[config.mk]
export PLATFORM = asap7
export DESIGN_NAME = packet_sink_flat
export DESIGN_NICKNAME = d
export VERILOG_FILES = /design/src/rtl/packet_sink_if.sv /design/src/rtl/packet_sink.sv /design/src/flat_wrapper.sv
export SDC_FILE = /design/constraint.sdc
export NUM_CORES = 1
export LEC_CHECK = 0
export ABC_AREA = 1
export ABC_CLOCK_PERIOD_IN_PS = 6260
export BUFFER_PORTS_ARGS = -buffer_cell BUFx2_ASAP7_75t_R
export CAP_MARGIN = 30
export CORE_ASPECT_RATIO = 0.9
export CORE_MARGIN = 2.5
export CORE_UTILIZATION = 41
export CORNER = WC
export DETAILED_ROUTE_END_ITERATION = 8
export GPL_ROUTABILITY_DRIVEN = 0
export PLACE_DENSITY = 0.63
export RECOVER_POWER = 50
export SYNTH_ARGS = -nofsm -noshare
export SYNTH_HDL_FRONTEND = slang
export SYNTH_SLANG_ARGS = --single-unit
[constraint.sdc]
# times in ps, capacitances in fF
create_clock -name clk -period 6260 [get_ports clk]
set_clock_uncertainty 15 [all_clocks]
set_input_delay 626 -clock clk [delete_from_list [all_inputs] [get_ports clk]]
set_output_delay 626 -clock clk [all_outputs]
set_load 0.5 [all_outputs]
[src/rtl/packet_sink_if.sv]
// packet_sink_if: router output channel (flit in) and credit return (flow control out) for one sink port.
// Latency: none, wires only; credits are registered inside the sink.
// Backpressure: none on the flit path; the credit channel is the only flow control back to the router.
//
// Signals:
//   chan_vld/chan_vc/chan_head/chan_tail/chan_dat : incoming flit {valid, vc_idx, head, tail, data}
//   credit_vld/credit_vc                          : credit return {valid, vc_idx}
// Modports: master = router side, slave = sink side.
interface packet_sink_if #(
    parameter int num_vcs         = 4,
    parameter int flit_data_width = 64
);
    localparam int VW = $clog2(num_vcs);

    logic                       chan_vld;
    logic [VW-1:0]              chan_vc;
    logic                       chan_head;
    logic                       chan_tail;
    logic [flit_data_width-1:0] chan_dat;

    logic                       credit_vld;
    logic [VW-1:0]              credit_vc;

    modport master (
        output chan_vld, chan_vc, chan_head, chan_tail, chan_dat,
        input  credit_vld, credit_vc
    );

    modport slave (
        input  chan_vld, chan_vc, chan_head, chan_tail, chan_dat,
        output credit_vld, credit_vc
    );
endinterface

[src/rtl/packet_sink.sv]
// packet_sink: receive endpoint for one router output port; per-VC occupancy, framing check, credit return.
// Latency: a flit is poppable the edge after it is stored; its credit is visible the cycle after the pop edge.
// Backpressure: none upstream; a flit to a full VC is dropped and raises the sticky error.
//
// Ports:
//   clk, reset     : clock, asynchronous active-low reset
//   link (slave)   : flit input channel and credit return channel
//   packet_count   : completed packets (accepted tails), wraps
//   vc_busy        : per-VC open-packet flag (head seen, tail not yet)
//   error          : sticky framing / overflow error
//   flit_count, max_occupancy : only when PACKET_SINK_STATS_EN is defined
//
// Drains are attempted when (lfsr mod 100) < consume_rate, using a 32-bit Galois LFSR
// (left shift, feedback mask 0x80200003 applied when the bit shifted out is 1).
module packet_sink #(
    parameter logic [31:0] initial_seed           = 32'd0,
    parameter int          consume_rate           = 50,
    parameter int          num_vcs                = 4,
    parameter int          buffer_size            = 16,
    parameter int          flit_data_width        = 64,
    parameter int          packet_count_reg_width = 32
) (
    input  logic                                     clk,
    input  logic                                     reset,
    packet_sink_if.slave                             link,
    output logic [packet_count_reg_width-1:0]        packet_count,
    output logic [num_vcs-1:0]                       vc_busy,
    output logic                                     error
`ifdef PACKET_SINK_STATS_EN
    ,
    output logic [31:0]                              flit_count,
    output logic [$clog2(buffer_size/num_vcs+1)-1:0] max_occupancy
`endif
);

    localparam int              DEPTH = buffer_size / num_vcs;
    localparam int              VW    = $clog2(num_vcs);
    localparam int              CW    = $clog2(DEPTH + 1);
    localparam int              PCW   = packet_count_reg_width;
    localparam logic [31:0]     SEED  = (initial_seed == 32'd0) ? 32'd1 : initial_seed;
    localparam logic [31:0]     POLY  = 32'h8020_0003;
    localparam logic [31:0]     RATE  = 32'(consume_rate);
    localparam logic [CW-1:0]   FULL  = CW'(DEPTH);

    logic [31:0]                lfsr;
    logic                       drain_en;
    logic [CW-1:0]              occ      [num_vcs];
    logic [CW-1:0]              occ_next [num_vcs];
    logic [VW-1:0]              rr_ptr;
    logic                       pop_vld;
    logic [VW-1:0]              pop_vc;
    logic [VW-1:0]              in_vc;
    logic                       push_ovf;
    logic                       push_ok;
    logic                       frame_err;
    logic [flit_data_width-1:0] chan_dat;
    logic                       unused_dat;

    // Buffered flits are only ever counted and popped, never read back, so each VC
    // queue reduces to its occupancy counter. Payload is not inspected at all.
    assign chan_dat   = link.chan_dat;
    assign unused_dat = ^chan_dat;

    assign drain_en = (lfsr % 32'd100) < RATE;

    // Round-robin pick starting at rr_ptr. Scanning from the farthest offset down
    // lets the nearest non-empty VC overwrite the others. Index arithmetic wraps
    // naturally because num_vcs is a power of two.
    always_comb begin
        pop_vld = 1'b0;
        pop_vc  = rr_ptr;
        for (int i = num_vcs - 1; i >= 0; i--) begin
            if (drain_en && (occ[rr_ptr + VW'(i)] != '0)) begin
                pop_vld = 1'b1;
                pop_vc  = rr_ptr + VW'(i);
            end
        end
    end

    // Overflow is judged on the pre-edge count, so a same-cycle pop does not
    // make room. A dropped flit touches neither occupancy nor framing state.
    assign in_vc    = link.chan_vc;
    assign push_ovf = link.chan_vld && (occ[in_vc] == FULL);
    assign push_ok  = link.chan_vld && !push_ovf;

    // Legal only as head-on-idle or non-head-on-busy: any flit whose head bit
    // equals the VC's busy flag is a framing violation.
    assign frame_err = push_ok && (link.chan_head == vc_busy[in_vc]);

    always_comb begin
        for (int v = 0; v < num_vcs; v++) begin
            occ_next[v] = occ[v];
            case ({push_ok && (in_vc == VW'(v)), pop_vld && (pop_vc == VW'(v))})
                2'b10:   occ_next[v] = occ[v] + CW'(1);
                2'b01:   occ_next[v] = occ[v] - CW'(1);
                default: occ_next[v] = occ[v];
            endcase
        end
    end

    always_ff @(posedge clk or negedge reset) begin
        if (!reset) begin
            lfsr            <= SEED;
            rr_ptr          <= '0;
            for (int v = 0; v < num_vcs; v++) begin
                occ[v] <= '0;
            end
            vc_busy         <= '0;
            packet_count    <= '0;
            error           <= 1'b0;
            link.credit_vld <= 1'b0;
            link.credit_vc  <= '0;
        end else begin
            lfsr <= lfsr[31] ? ({lfsr[30:0], 1'b0} ^ POLY) : {lfsr[30:0], 1'b0};
            for (int v = 0; v < num_vcs; v++) begin
                occ[v] <= occ_next[v];
            end

            link.credit_vld <= pop_vld;
            if (pop_vld) begin
                link.credit_vc <= pop_vc;
                rr_ptr         <= pop_vc + VW'(1);
            end

            // A tail always closes the packet, even when it also flagged an error.
            if (push_ok) begin
                if (link.chan_tail) begin
                    vc_busy[in_vc] <= 1'b0;
                    packet_count   <= packet_count + PCW'(1);
                end else if (link.chan_head) begin
                    vc_busy[in_vc] <= 1'b1;
                end
            end

            if (push_ovf || frame_err) begin
                error <= 1'b1;
            end
        end
    end

`ifdef PACKET_SINK_STATS_EN
    logic [CW-1:0] occ_peak;

    always_comb begin
        occ_peak = '0;
        for (int v = 0; v < num_vcs; v++) begin
            if (occ_next[v] > occ_peak) begin
                occ_peak = occ_next[v];
            end
        end
    end

    always_ff @(posedge clk or negedge reset) begin
        if (!reset) begin
            flit_count    <= '0;
            max_occupancy <= '0;
        end else begin
            if (push_ok) begin
                flit_count <= flit_count + 32'd1;
            end
            if (occ_peak > max_occupancy) begin
                max_occupancy <= occ_peak;
            end
        end
    end
`endif

endmodule

[src/flat_wrapper.sv]
// flat-port wrapper written by rule: the top's interface ports become plain ports
module packet_sink_flat 
#(
    parameter logic [31:0] initial_seed           = 32'd0,
    parameter int          consume_rate           = 50,
    parameter int          num_vcs                = 4,
    parameter int          buffer_size            = 16,
    parameter int          flit_data_width        = 64,
    parameter int          packet_count_reg_width = 32
)
  (clk, reset, packet_count, vc_busy, error, link_chan_vld, link_chan_vc, link_chan_head, link_chan_tail, link_chan_dat, link_credit_vld, link_credit_vc);
  packet_sink_if #(.num_vcs(num_vcs), .flit_data_width(flit_data_width)) link_i ();
  input  logic clk;
  input  logic reset;
  output logic [packet_count_reg_width-1:0] packet_count;
  output logic [num_vcs-1:0] vc_busy;
  output logic error;
  input wire logic [$bits(link_i.chan_vld)-1:0] link_chan_vld;
  input wire logic [$bits(link_i.chan_vc)-1:0] link_chan_vc;
  input wire logic [$bits(link_i.chan_head)-1:0] link_chan_head;
  input wire logic [$bits(link_i.chan_tail)-1:0] link_chan_tail;
  input wire logic [$bits(link_i.chan_dat)-1:0] link_chan_dat;
  output wire logic [$bits(link_i.credit_vld)-1:0] link_credit_vld;
  output wire logic [$bits(link_i.credit_vc)-1:0] link_credit_vc;
  assign link_i.chan_vld = link_chan_vld;
  assign link_i.chan_vc = link_chan_vc;
  assign link_i.chan_head = link_chan_head;
  assign link_i.chan_tail = link_chan_tail;
  assign link_i.chan_dat = link_chan_dat;
  assign link_credit_vld = link_i.credit_vld;
  assign link_credit_vc = link_i.credit_vc;
  packet_sink #(.initial_seed(initial_seed), .consume_rate(consume_rate), .num_vcs(num_vcs), .buffer_size(buffer_size), .flit_data_width(flit_data_width), .packet_count_reg_width(packet_count_reg_width)) u_core (.clk(clk), .reset(reset), .link(link_i), .packet_count(packet_count), .vc_busy(vc_busy), .error(error));
endmodule
==> results.yml, run 1 <==
run_status:
  status: "finished, violations left"
  failed_checks: "slew limit"
worst_setup_path:
  start_kind: "register"
  path_common_cell: "AOI21x1"
  path_buf_inv: 10
  critPathKind: "register to register"
  crit_arrival_ps: 4386
  cp_top_family: "compound AO/OA/AOI/OAI gates"
  required_ps: 6318
  slowest_delay_ps: 132
  worstSetupEndpointType: "register"
  crit_slowest_cell: "DFFASRHQNx1"
  cp_max_fo: 7
drt:
  routed_wl_mm: 2.18
  wl_per_cell_um: 1.56
  firstDrtPassIters: 2
  viasPerCell: 6.35
  drt-initial-drc-count: 179
  route.m4.wl_um: 102
  remaining_drc_errors: 0
  num_vias: 8885
  top_layer: "M5"
  final_antenna_net_count: 0
  dr_wl_m3_mm: 1.06
  m2_length_um: 964
global_routing:
  gr-total-overflow: 0
  globalRouteTotalUtil_pct: 4.95
  grt_max_degree: 55
  grt_pass1_wl_mm: 3.74
  grt_pass1_vias: 8211
synth:
  synth.most_common_cell: "INVx1"
  synth-seq-cells: 86
  ys_top_cells_by_count: "INVx1 (191), NAND2x1 (137), NOR2x1 (126)"
  synth_area_leaders: "DFFASRHQNx1 (23%), XOR2x2 (13%), OAI21x1 (10%)"
  synth.avg_cell_area_um2: 0.123
  synth_area_um2: 140
  syn_inst: 1138
  async_flop_share_pct: 100
  synth_ff_type: "DFFASRHQNx1"
  yosysUniqueCellTypes: 38
  seq_area_frac_synth_pct: 23.3
  synth_top_area_share_pct: 23.3
  synth_top_area_cell: "DFFASRHQNx1"
  yosys_warnings: 1
clock_network:
  clock_path_buffers: 2
  cts_tree: "built"
  clkLatencyLatePin_ps: 100
  numClockSinks: 86
  postCtsHoldBufs: 0
  cts_resized: 0
  ctsHtreeMaxLevel: 3
  cts_buffers: 9
  postCtsSetupBuffers: 0
  root_buffer: "BUFx4"
  clk_pin_slew_ps: 43
die:
  ios: 111
  dieArea_um2: 551
  rows: 64
  die_w_um: 24.5
  die_y_um: 22.5
  start_util_pct: 41.8
  core_region_area_um2: 335
min_path:
  hp-class: "register to register"
pwr:
  swShare_pct: 42.9
  p_comb_share_pct: 58.4
  p_leak_uw: 1.84
  p_seq_share_pct: 27.1
  pwr_density_cell_mw_per_mm2: 363
  p_int_uw: 29.5
  power_switching_uw: 23.5
  vdd_drop_max_v: 0.000202
  clockPowerShare_pct: 14.5
timing:
  grt_setup_unrepaired: "false"
  drv_slew: 55
  setup_viol: 0
  post-route-period-util_pct: 69.1
  timing.hold.ws_ps: 56.0
  worst_pin_slew_ps: 395
  period_needed_ps: 4328
  slew_headroom_pct: -23.5
  hold_viol: 0
  tns_ps: 0
  fmax_mhz: 231
cells_and_area:
  utilization_pct: 45.1
  nets: 1338
  antenna_cells: 0
  area_delta_synth_final_pct: 7.81
  drive_gt1_share_pct: 21.2
  fin_cells: 1399
  nFillCells: 1791
flow_run:
  drv_cap: 0
place:
  numPlacedInstances: 1384
  hpwl_mm: 1.83
  port_buffers: 46
==> final timing paths <==
| check | startpoint | endpoint | slack, ps | cells past startpoint |
|---|---|---|---|---|
| setup / recovery | u_core.lfsr[28] | u_core.occ[11] | 1932 | 104 |
| hold / removal | u_core.lfsr[1] | u_core.lfsr[2] | 56 | 1 |
| setup reg to reg | u_core.lfsr[28] | u_core.occ[11] | 1932 | 104 |
| hold reg to reg | u_core.lfsr[1] | u_core.lfsr[2] | 56 | 1 |
| max in group asynchronous | reset | u_core.packet_count[0] | 5381 | 2 |
| min in group asynchronous | reset | u_core.packet_count[14] | 587 | 1 |
==> cell families (layout without fill, tap and decap cells) <==
group | after synthesis | after routing | synth area share (%)
AOI/OAI and AO/OA | 295 | 295 | 24.6
xor gates and xnor gates | 122 | 122 | 14.0
buffers and inverters | 227 | 275 | 7.97
DFF | 86 | 86 | 23.3
other | 1 | 86 | 0.0312
and+or+nand+nor | 407 | 407 | 30.1
==> placed cells by master (no fill, tap or decap), types with 11 or more instances in the layout <==
| cell | Yosys | final |
|---|---|---|
| NOR2x2 | 11 | 11 |
| OA21x2 | 13 | 13 |
| AOI21x1 | 106 | 106 |
| NOR2x1 | 126 | 126 |
| OAI21x1 | 125 | 125 |
| NAND3x1 | 40 | 40 |
| AO21x1 | 25 | 25 |
| DFFASRHQNx1 | 86 | 86 |
| AND2x2 | 30 | 30 |
| XOR2x2 | 111 | 111 |
| AND3x1 | 22 | 22 |
| INVx2 | 21 | 14 |
| TIEHIx1 | 1 | 86 |
| NOR3x1 | 22 | 22 |
| INVx1 | 191 | 198 |
| BUFx2 | 3 | 47 |
| NAND2x1 | 137 | 137 |
==> flip-flops by register name (all words and copies together) (netlist names) <==
name	cells
u_core.error	1
u_core.lfsr	32
u_core.link.credit_vc	2
u_core.link.credit_vld	1
u_core.occ	12
u_core.packet_count	32
u_core.rr_ptr	2
u_core.vc_busy	4
==> worst register-to-register path: cells and delay by family (launching register included) <==
family | cells | stage delay, ps
XOR/XNOR | 9 | 579
buffers and inverters | 10 | 314
AND/OR/NAND/NOR | 46 | 1609
AO/OA/AOI/OAI | 39 | 1655
flip-flops | 1 | 132
==> per-layer routing <==
layer	vias up	track usage, %
M4	37	1.14
M6	0	0
M5	0	1.35
M2	4883	11.8
M1	3768	-
M7	-	0
M3	197	9.68
==> power groups by stage <==
stage	Clock [uW]	Sequential (uW)	Combinational [uW]
finish	7.94	14.9	32.0
global route	8.73	15.1	33.9
CTS	8.28	14.9	32.3
detailed placement	0	15.2	32.2
global placement	0	15.1	32.0
floorplan	0	14.7	28.7
==> through the flow <==
| stage | power [uW] | worst slack, ps | area, um^2 |
|---|---|---|---|
| 6_report | 54.8 | 1932 | 151 |
| 5_1_grt | 57.7 | 1679 | 151 |
| 4_1_cts | 55.5 | 1906 | 151 |
| 3_5_place_dp | 47.4 | 1914 | 149 |
| 3_3_place_gp | 47.1 | 1935 | 149 |
| 2_1_floorplan | 43.4 | 2259 | 144 |
==> area by class of cell <==
| cell class | count | area (um^2) | share of cell area [%] |
|---|---|---|---|
| clock inverter | 4 | 0.365 | 0.242 |
| clock buffer | 11 | 1.30 | 0.860 |
| multi-input combinational | 824 | 96.2 | 63.7 |
| timing repair buffer | 47 | 3.43 | 2.27 |
| tie | 86 | 3.76 | 2.49 |
| inverter | 213 | 9.55 | 6.33 |
| sequential | 86 | 32.6 | 21.6 |
| tap | 128 | 3.73 | 2.47 |
Note: power is estimated with default switching activity, not from simulation.
==> inputs of run 2 (changes only) <==
Settings changed: ABC_CLOCK_PERIOD_IN_PS 6260 to 4100.
Clock period 6260 ps to 4100 ps, I/O delays scaled along.
==> run 2 against run 1 <==
Effect of this change:
- the run still ends with slew limit unresolved
- final area increased by 9.1%
- worst hold slack better by 14 ps
- wire length grew 7.8%
- fmax increased by 9.9%
- first-iteration DRC count shrank 42%
- cell count up 12%
- via count is 8.2% higher
- clock power up 69%
- global-route usage grew 0.15 points
- non-clock buffer count is 160 higher
- sequential share of layout area decreased by 1.8 points
- critical path depth is 4 higher
==> results.yml, run 2 (synthesis results as in run 1) <==
cells_and_area:
  fin_area_um2: 165
  top_regs: "u_core.lfsr (32), u_core.packet_count (32), u_core.occ (12)"
  area_delta_synth_final_pct: 17.6
  fin_cells: 1560
  nets: 1498
  multiInputGateArea_um2: 97.0
  nFillCells: 1763
  drive_gt1_share_pct: 31.6
  antenna_cells: 0
  final_common_cell: "INVx1"
  seqCellArea_um2: 32.6
  layout_common_cells: "INVx1 (187), BUFx2 (176), NAND2x1 (135)"
die:
  core_region_area_um2: 335
  dieArea_um2: 551
  rows: 64
  die_y_um: 22.5
  ios: 111
  start_util_pct: 41.8
  die_w_um: 24.5
run_status:
  status: "finished, violations left"
  failed_checks: "slew limit"
pwr:
  p_comb_share_pct: 59.8
  power_switching_uw: 36.9
  vdd_drop_max_v: 0.000366
  swShare_pct: 41.2
  p_int_uw: 50.4
  pwr_density_cell_mw_per_mm2: 544
  p_seq_share_pct: 25.3
  p_leak_uw: 2.20
  clockPowerShare_pct: 15.0
drt:
  viasPerCell: 6.16
  remaining_drc_errors: 0
  firstDrtPassIters: 4
  num_vias: 9616
  routed_wl_mm: 2.35
  wl_per_cell_um: 1.51
  final_antenna_net_count: 0
  drt-initial-drc-count: 104
  dr_wl_m3_mm: 1.20
  m2_length_um: 995
  route.m4.wl_um: 114
timing:
  hold_viol: 0
  slew_headroom_pct: -36.3
  worst_pin_slew_ps: 436
  period_needed_ps: 3939
  drv_slew: 62
  postLayoutSetupSlackWorst_ps: 161
  setup_viol: 0
  fmax_mhz: 254
  post-route-period-util_pct: 96.1
  tns_ps: 0
clock_network:
  clk_pin_slew_ps: 39
  cts_tree: "built"
  numClockSinks: 86
  clkLatencyLatePin_ps: 98
  cts_buffers: 9
  clock_path_buffers: 2
  postCtsHoldBufs: 0
  ctsHtreeMaxLevel: 3
  root_buffer: "BUFx4"
worst_setup_path:
  cp_max_fo: 7
  required_ps: 4155
  start_kind: "register"
  r2r-start: "u_core.lfsr[30]"
  slowest_delay_ps: 119
  crit_slowest_cell: "DFFASRHQNx1"
  cp.depth: 108
  cp-endpoint: "u_core.occ[0]"
  rrSetupSlack_ps: 161
  reg2reg_depth: 108
  path_common_cell: "AOI21x1"
  cp_top_family: "compound AO/OA/AOI/OAI gates"
  crit_arrival_ps: 3994
  worstSetupEndpointType: "register"
  startpoint: "u_core.lfsr[30]"
  rr_endpoint: "u_core.occ[0]"
  critPathKind: "register to register"
  path_buf_inv: 20
min_path:
  hp-start: "u_core.lfsr[1]"
  worstHoldPathCells: 1
  hp-class: "register to register"
place:
  port_buffers: 46
  numPlacedInstances: 1473
  place_area_um2: 156
  dp_slack_ps: 37.9
  hpwl_mm: 1.92
global_routing:
  grt_max_degree: 62
  grt_pass1_vias: 8857
  gr-total-overflow: 0
  grt_pass1_wl_mm: 3.89
  globalRouteTotalUtil_pct: 5.10
flow_run:
  drv_cap: 0
[run 2: changes by cell type in the layout (fill, tap and decap cells not counted), moves of 4 or more]
cell	change
BUFx2	+129
BUFx3	+26
NOR2x1	-7
NOR2x2	+7
INVx1	-11
BUFx8	+4
INVx2	+11
BUFx6f	+6
[run 2: worst register-to-register path: cells and delay by family, from the launching register on]
family	cells	stage delay (ps)
compound gates	37	1222
simple gates	36	1050
buf+inv	20	677
xor+xnor	15	829
flops	1	119
[run 2: power by group through the flow]
stage / Combinational (uW) / Clock (uW) / Sequential [uW]
floorplan: 43.0 / 0 / 22.3
global placement: 52.4 / 0 / 23.0
detailed placement: 52.9 / 0 / 23.1
CTS: 53.1 / 13.7 / 22.7
global route: 56.5 / 14.4 / 23.0
finish: 53.5 / 13.4 / 22.6
[run 2: routing by layer]
layer | vias up | GRT usage [%]
M1 | 4089 | -
M4 | 35 | 1.24
M3 | 226 | 10.3
M6 | 2 | 0
M5 | 3 | 0.987
M7 | - | 0
M2 | 5261 | 12.0
[run 2: area by class of cell]
cell class	instances	share of cell area, %
Multi-Input combinational cell	824	58.9
Timing Repair Buffer	207	9.66
Clock inverter	1	0.0708
Tap cell	128	2.27
Clock buffer	15	1.13
Tie cell	86	2.28
Inverter	213	5.90
Sequential cell	86	19.8
[run 2: through the flow]
stage	utilization [%]	power, uW	hold WS [ps]
floorplan	-	65.3	64.3
global placement	46.6	75.5	69.4
detailed placement	46.6	76.0	71.8
CTS	47.2	89.5	72.0
global route	49.2	93.8	75.1
finish	49.2	89.6	70.2
[run 2: how the worst min path moves through the flow]
stage / endpoint
after floorplan: u_core.lfsr[2]
after global placement: u_core.lfsr[2]
after global routing: u_core.lfsr[2]
after detailed placement: u_core.lfsr[2]
final: u_core.lfsr[2]
after CTS: u_core.lfsr[2]
[run 2: what timing repair did]
item                                    in CTS  in global routing
endpoints found under the setup margin       0                 16
endpoints found under the hold margin        0                  0
gates resized for setup                      0                 30
setup buffers                                0                 71
==> inputs of run 3 (changes only) <==
Settings changed: ABC_CLOCK_PERIOD_IN_PS 4100 to 4760.
Clock period 4100 ps to 4760 ps, I/O delays scaled along.
==> run 3 against run 2 <==
Effect of this change:
- the run still ends with slew limit unresolved
- setup slack improved by 260 ps
- die area did not move
- power fell by 19%
- global-route usage fell by 0.089 points
- critical path type unchanged
- largest cell class unchanged
- largest power group unchanged
==> results.yml, run 3 (synthesis results as in run 1) <==
global_routing:
  gr-total-overflow: 0
  grt_pass1_vias: 8349
  grt_max_degree: 55
  grt_pass1_wl_mm: 3.80
  globalRouteTotalUtil_pct: 5.01
clock_network:
  numClockSinks: 86
  ctsHtreeMaxLevel: 3
  cts_buffers: 9
  clk_pin_slew_ps: 42
  root_buffer: "BUFx4"
  clock_path_buffers: 2
  postCtsHoldBufs: 0
  cts_resized: 0
  cts_tree: "built"
  clkLatencyLatePin_ps: 102
  postCtsSetupBuffers: 0
timing:
  tns_ps: 0
  postLayoutSetupSlackWorst_ps: 422
  setup_viol: 0
  hold_viol: 0
  grt_setup_unrepaired: "false"
  drv_slew: 55
  fmax_mhz: 231
  period_needed_ps: 4338
  slew_headroom_pct: -25.9
  post-route-period-util_pct: 91.1
  worst_pin_slew_ps: 403
  timing.hold.ws_ps: 56.3
worst_setup_path:
  path_common_cell: "AOI21x1"
  cp_max_fo: 7
  slowest_delay_ps: 131
  crit_arrival_ps: 4395
  start_kind: "register"
  crit_slowest_cell: "DFFASRHQNx1"
  worstSetupEndpointType: "register"
  required_ps: 4817
  critPathKind: "register to register"
drt:
  firstDrtPassIters: 4
  remaining_drc_errors: 0
  routed_wl_mm: 2.18
  viasPerCell: 6.39
  drt-initial-drc-count: 151
  wl_per_cell_um: 1.56
  num_vias: 8936
  final_antenna_net_count: 0
pwr:
  pwr_density_cell_mw_per_mm2: 478
  vdd_drop_max_v: 0.000275
  p_leak_uw: 1.85
place:
  dp_slack_ps: 414
  hpwl_mm: 1.82
  port_buffers: 46
cells_and_area:
  antenna_cells: 0
  layout_common_cells: "INVx1 (198), NAND2x1 (137), NOR2x1 (126)"
  nets: 1338
  top_regs: "u_core.lfsr (32), u_core.packet_count (32), u_core.occ (12)"
  final_common_cell: "INVx1"
  area_delta_synth_final_pct: 7.93
  drive_gt1_share_pct: 21.2
die:
  rows: 64
  start_util_pct: 41.8
  ios: 111
  core_region_area_um2: 335
  die_w_um: 24.5
  dieArea_um2: 551
  die_y_um: 22.5
run_status:
  status: "finished, violations left"
  failed_checks: "slew limit"
flow_run:
  drv_cap: 0
min_path:
  hp-class: "register to register"
==> run 3: power breakdown <==
part	total, uW	leakage, uW	internal, uW	switching (uW)
clock	11.2	0.0325	5.03	6.18
sequential	19.5	0.182	16.6	2.72
combinational	41.5	1.63	17.9	22.0
total	72.3	1.85	39.5	30.9
==> run 3: final timing paths <==
check	start	to	slack [ps]	cells past startpoint
setup reg to reg	u_core.lfsr[28]	u_core.occ[0]	422	102
setup / recovery	u_core.lfsr[28]	u_core.occ[0]	422	102
max in group asynchronous	reset	u_core.packet_count[0]	4011	2
hold reg to reg	u_core.lfsr[1]	u_core.lfsr[2]	56	1
hold / removal	u_core.lfsr[1]	u_core.lfsr[2]	56	1
min in group asynchronous	reset	u_core.packet_count[13]	433	1
==> run 3: routing by layer <==
metal	GRT usage, %	wire [um]
M7	0	0
M6	0	0
M5	1.29	47
M4	1.19	100
M3	9.98	1080
M2	11.8	951
==> run 3: area by class of cell <==
class                      instances  area (um^2)
sequential                        86         32.6
inverter                         213         9.55
clock buffer                      12         1.53
multi-input combinational        824         96.2
tie                               86         3.76
tap                              128         3.73
fill                            1751          184
timing repair buffer              47         3.43
clock inverter                     3        0.292
==> run 3: per-stage QoR <==
step / util (%) / std cells / instance area, um^2 / power [uW]
3_3_place_gp: 44.6 / 1384 / 149 / 61.4
2_1_floorplan: - / 1223 / 144 / 56.5
4_1_cts: 45.1 / 1399 / 151 / 73.1
3_5_place_dp: 44.6 / 1384 / 149 / 61.7
6_report: 45.1 / 1399 / 151 / 72.3
5_1_grt: 45.1 / 1399 / 151 / 75.9
==> run 3: critical path: cells and delay by family (launching register included) <==
| family | cells | cell delay, ps |
|---|---|---|
| and+or+nand+nor | 43 | 1538 |
| AOI/OAI and AO/OA | 37 | 1514 |
| xor gates and xnor gates | 12 | 776 |
| buffers and inverters | 10 | 307 |
| DFF | 1 | 131 |
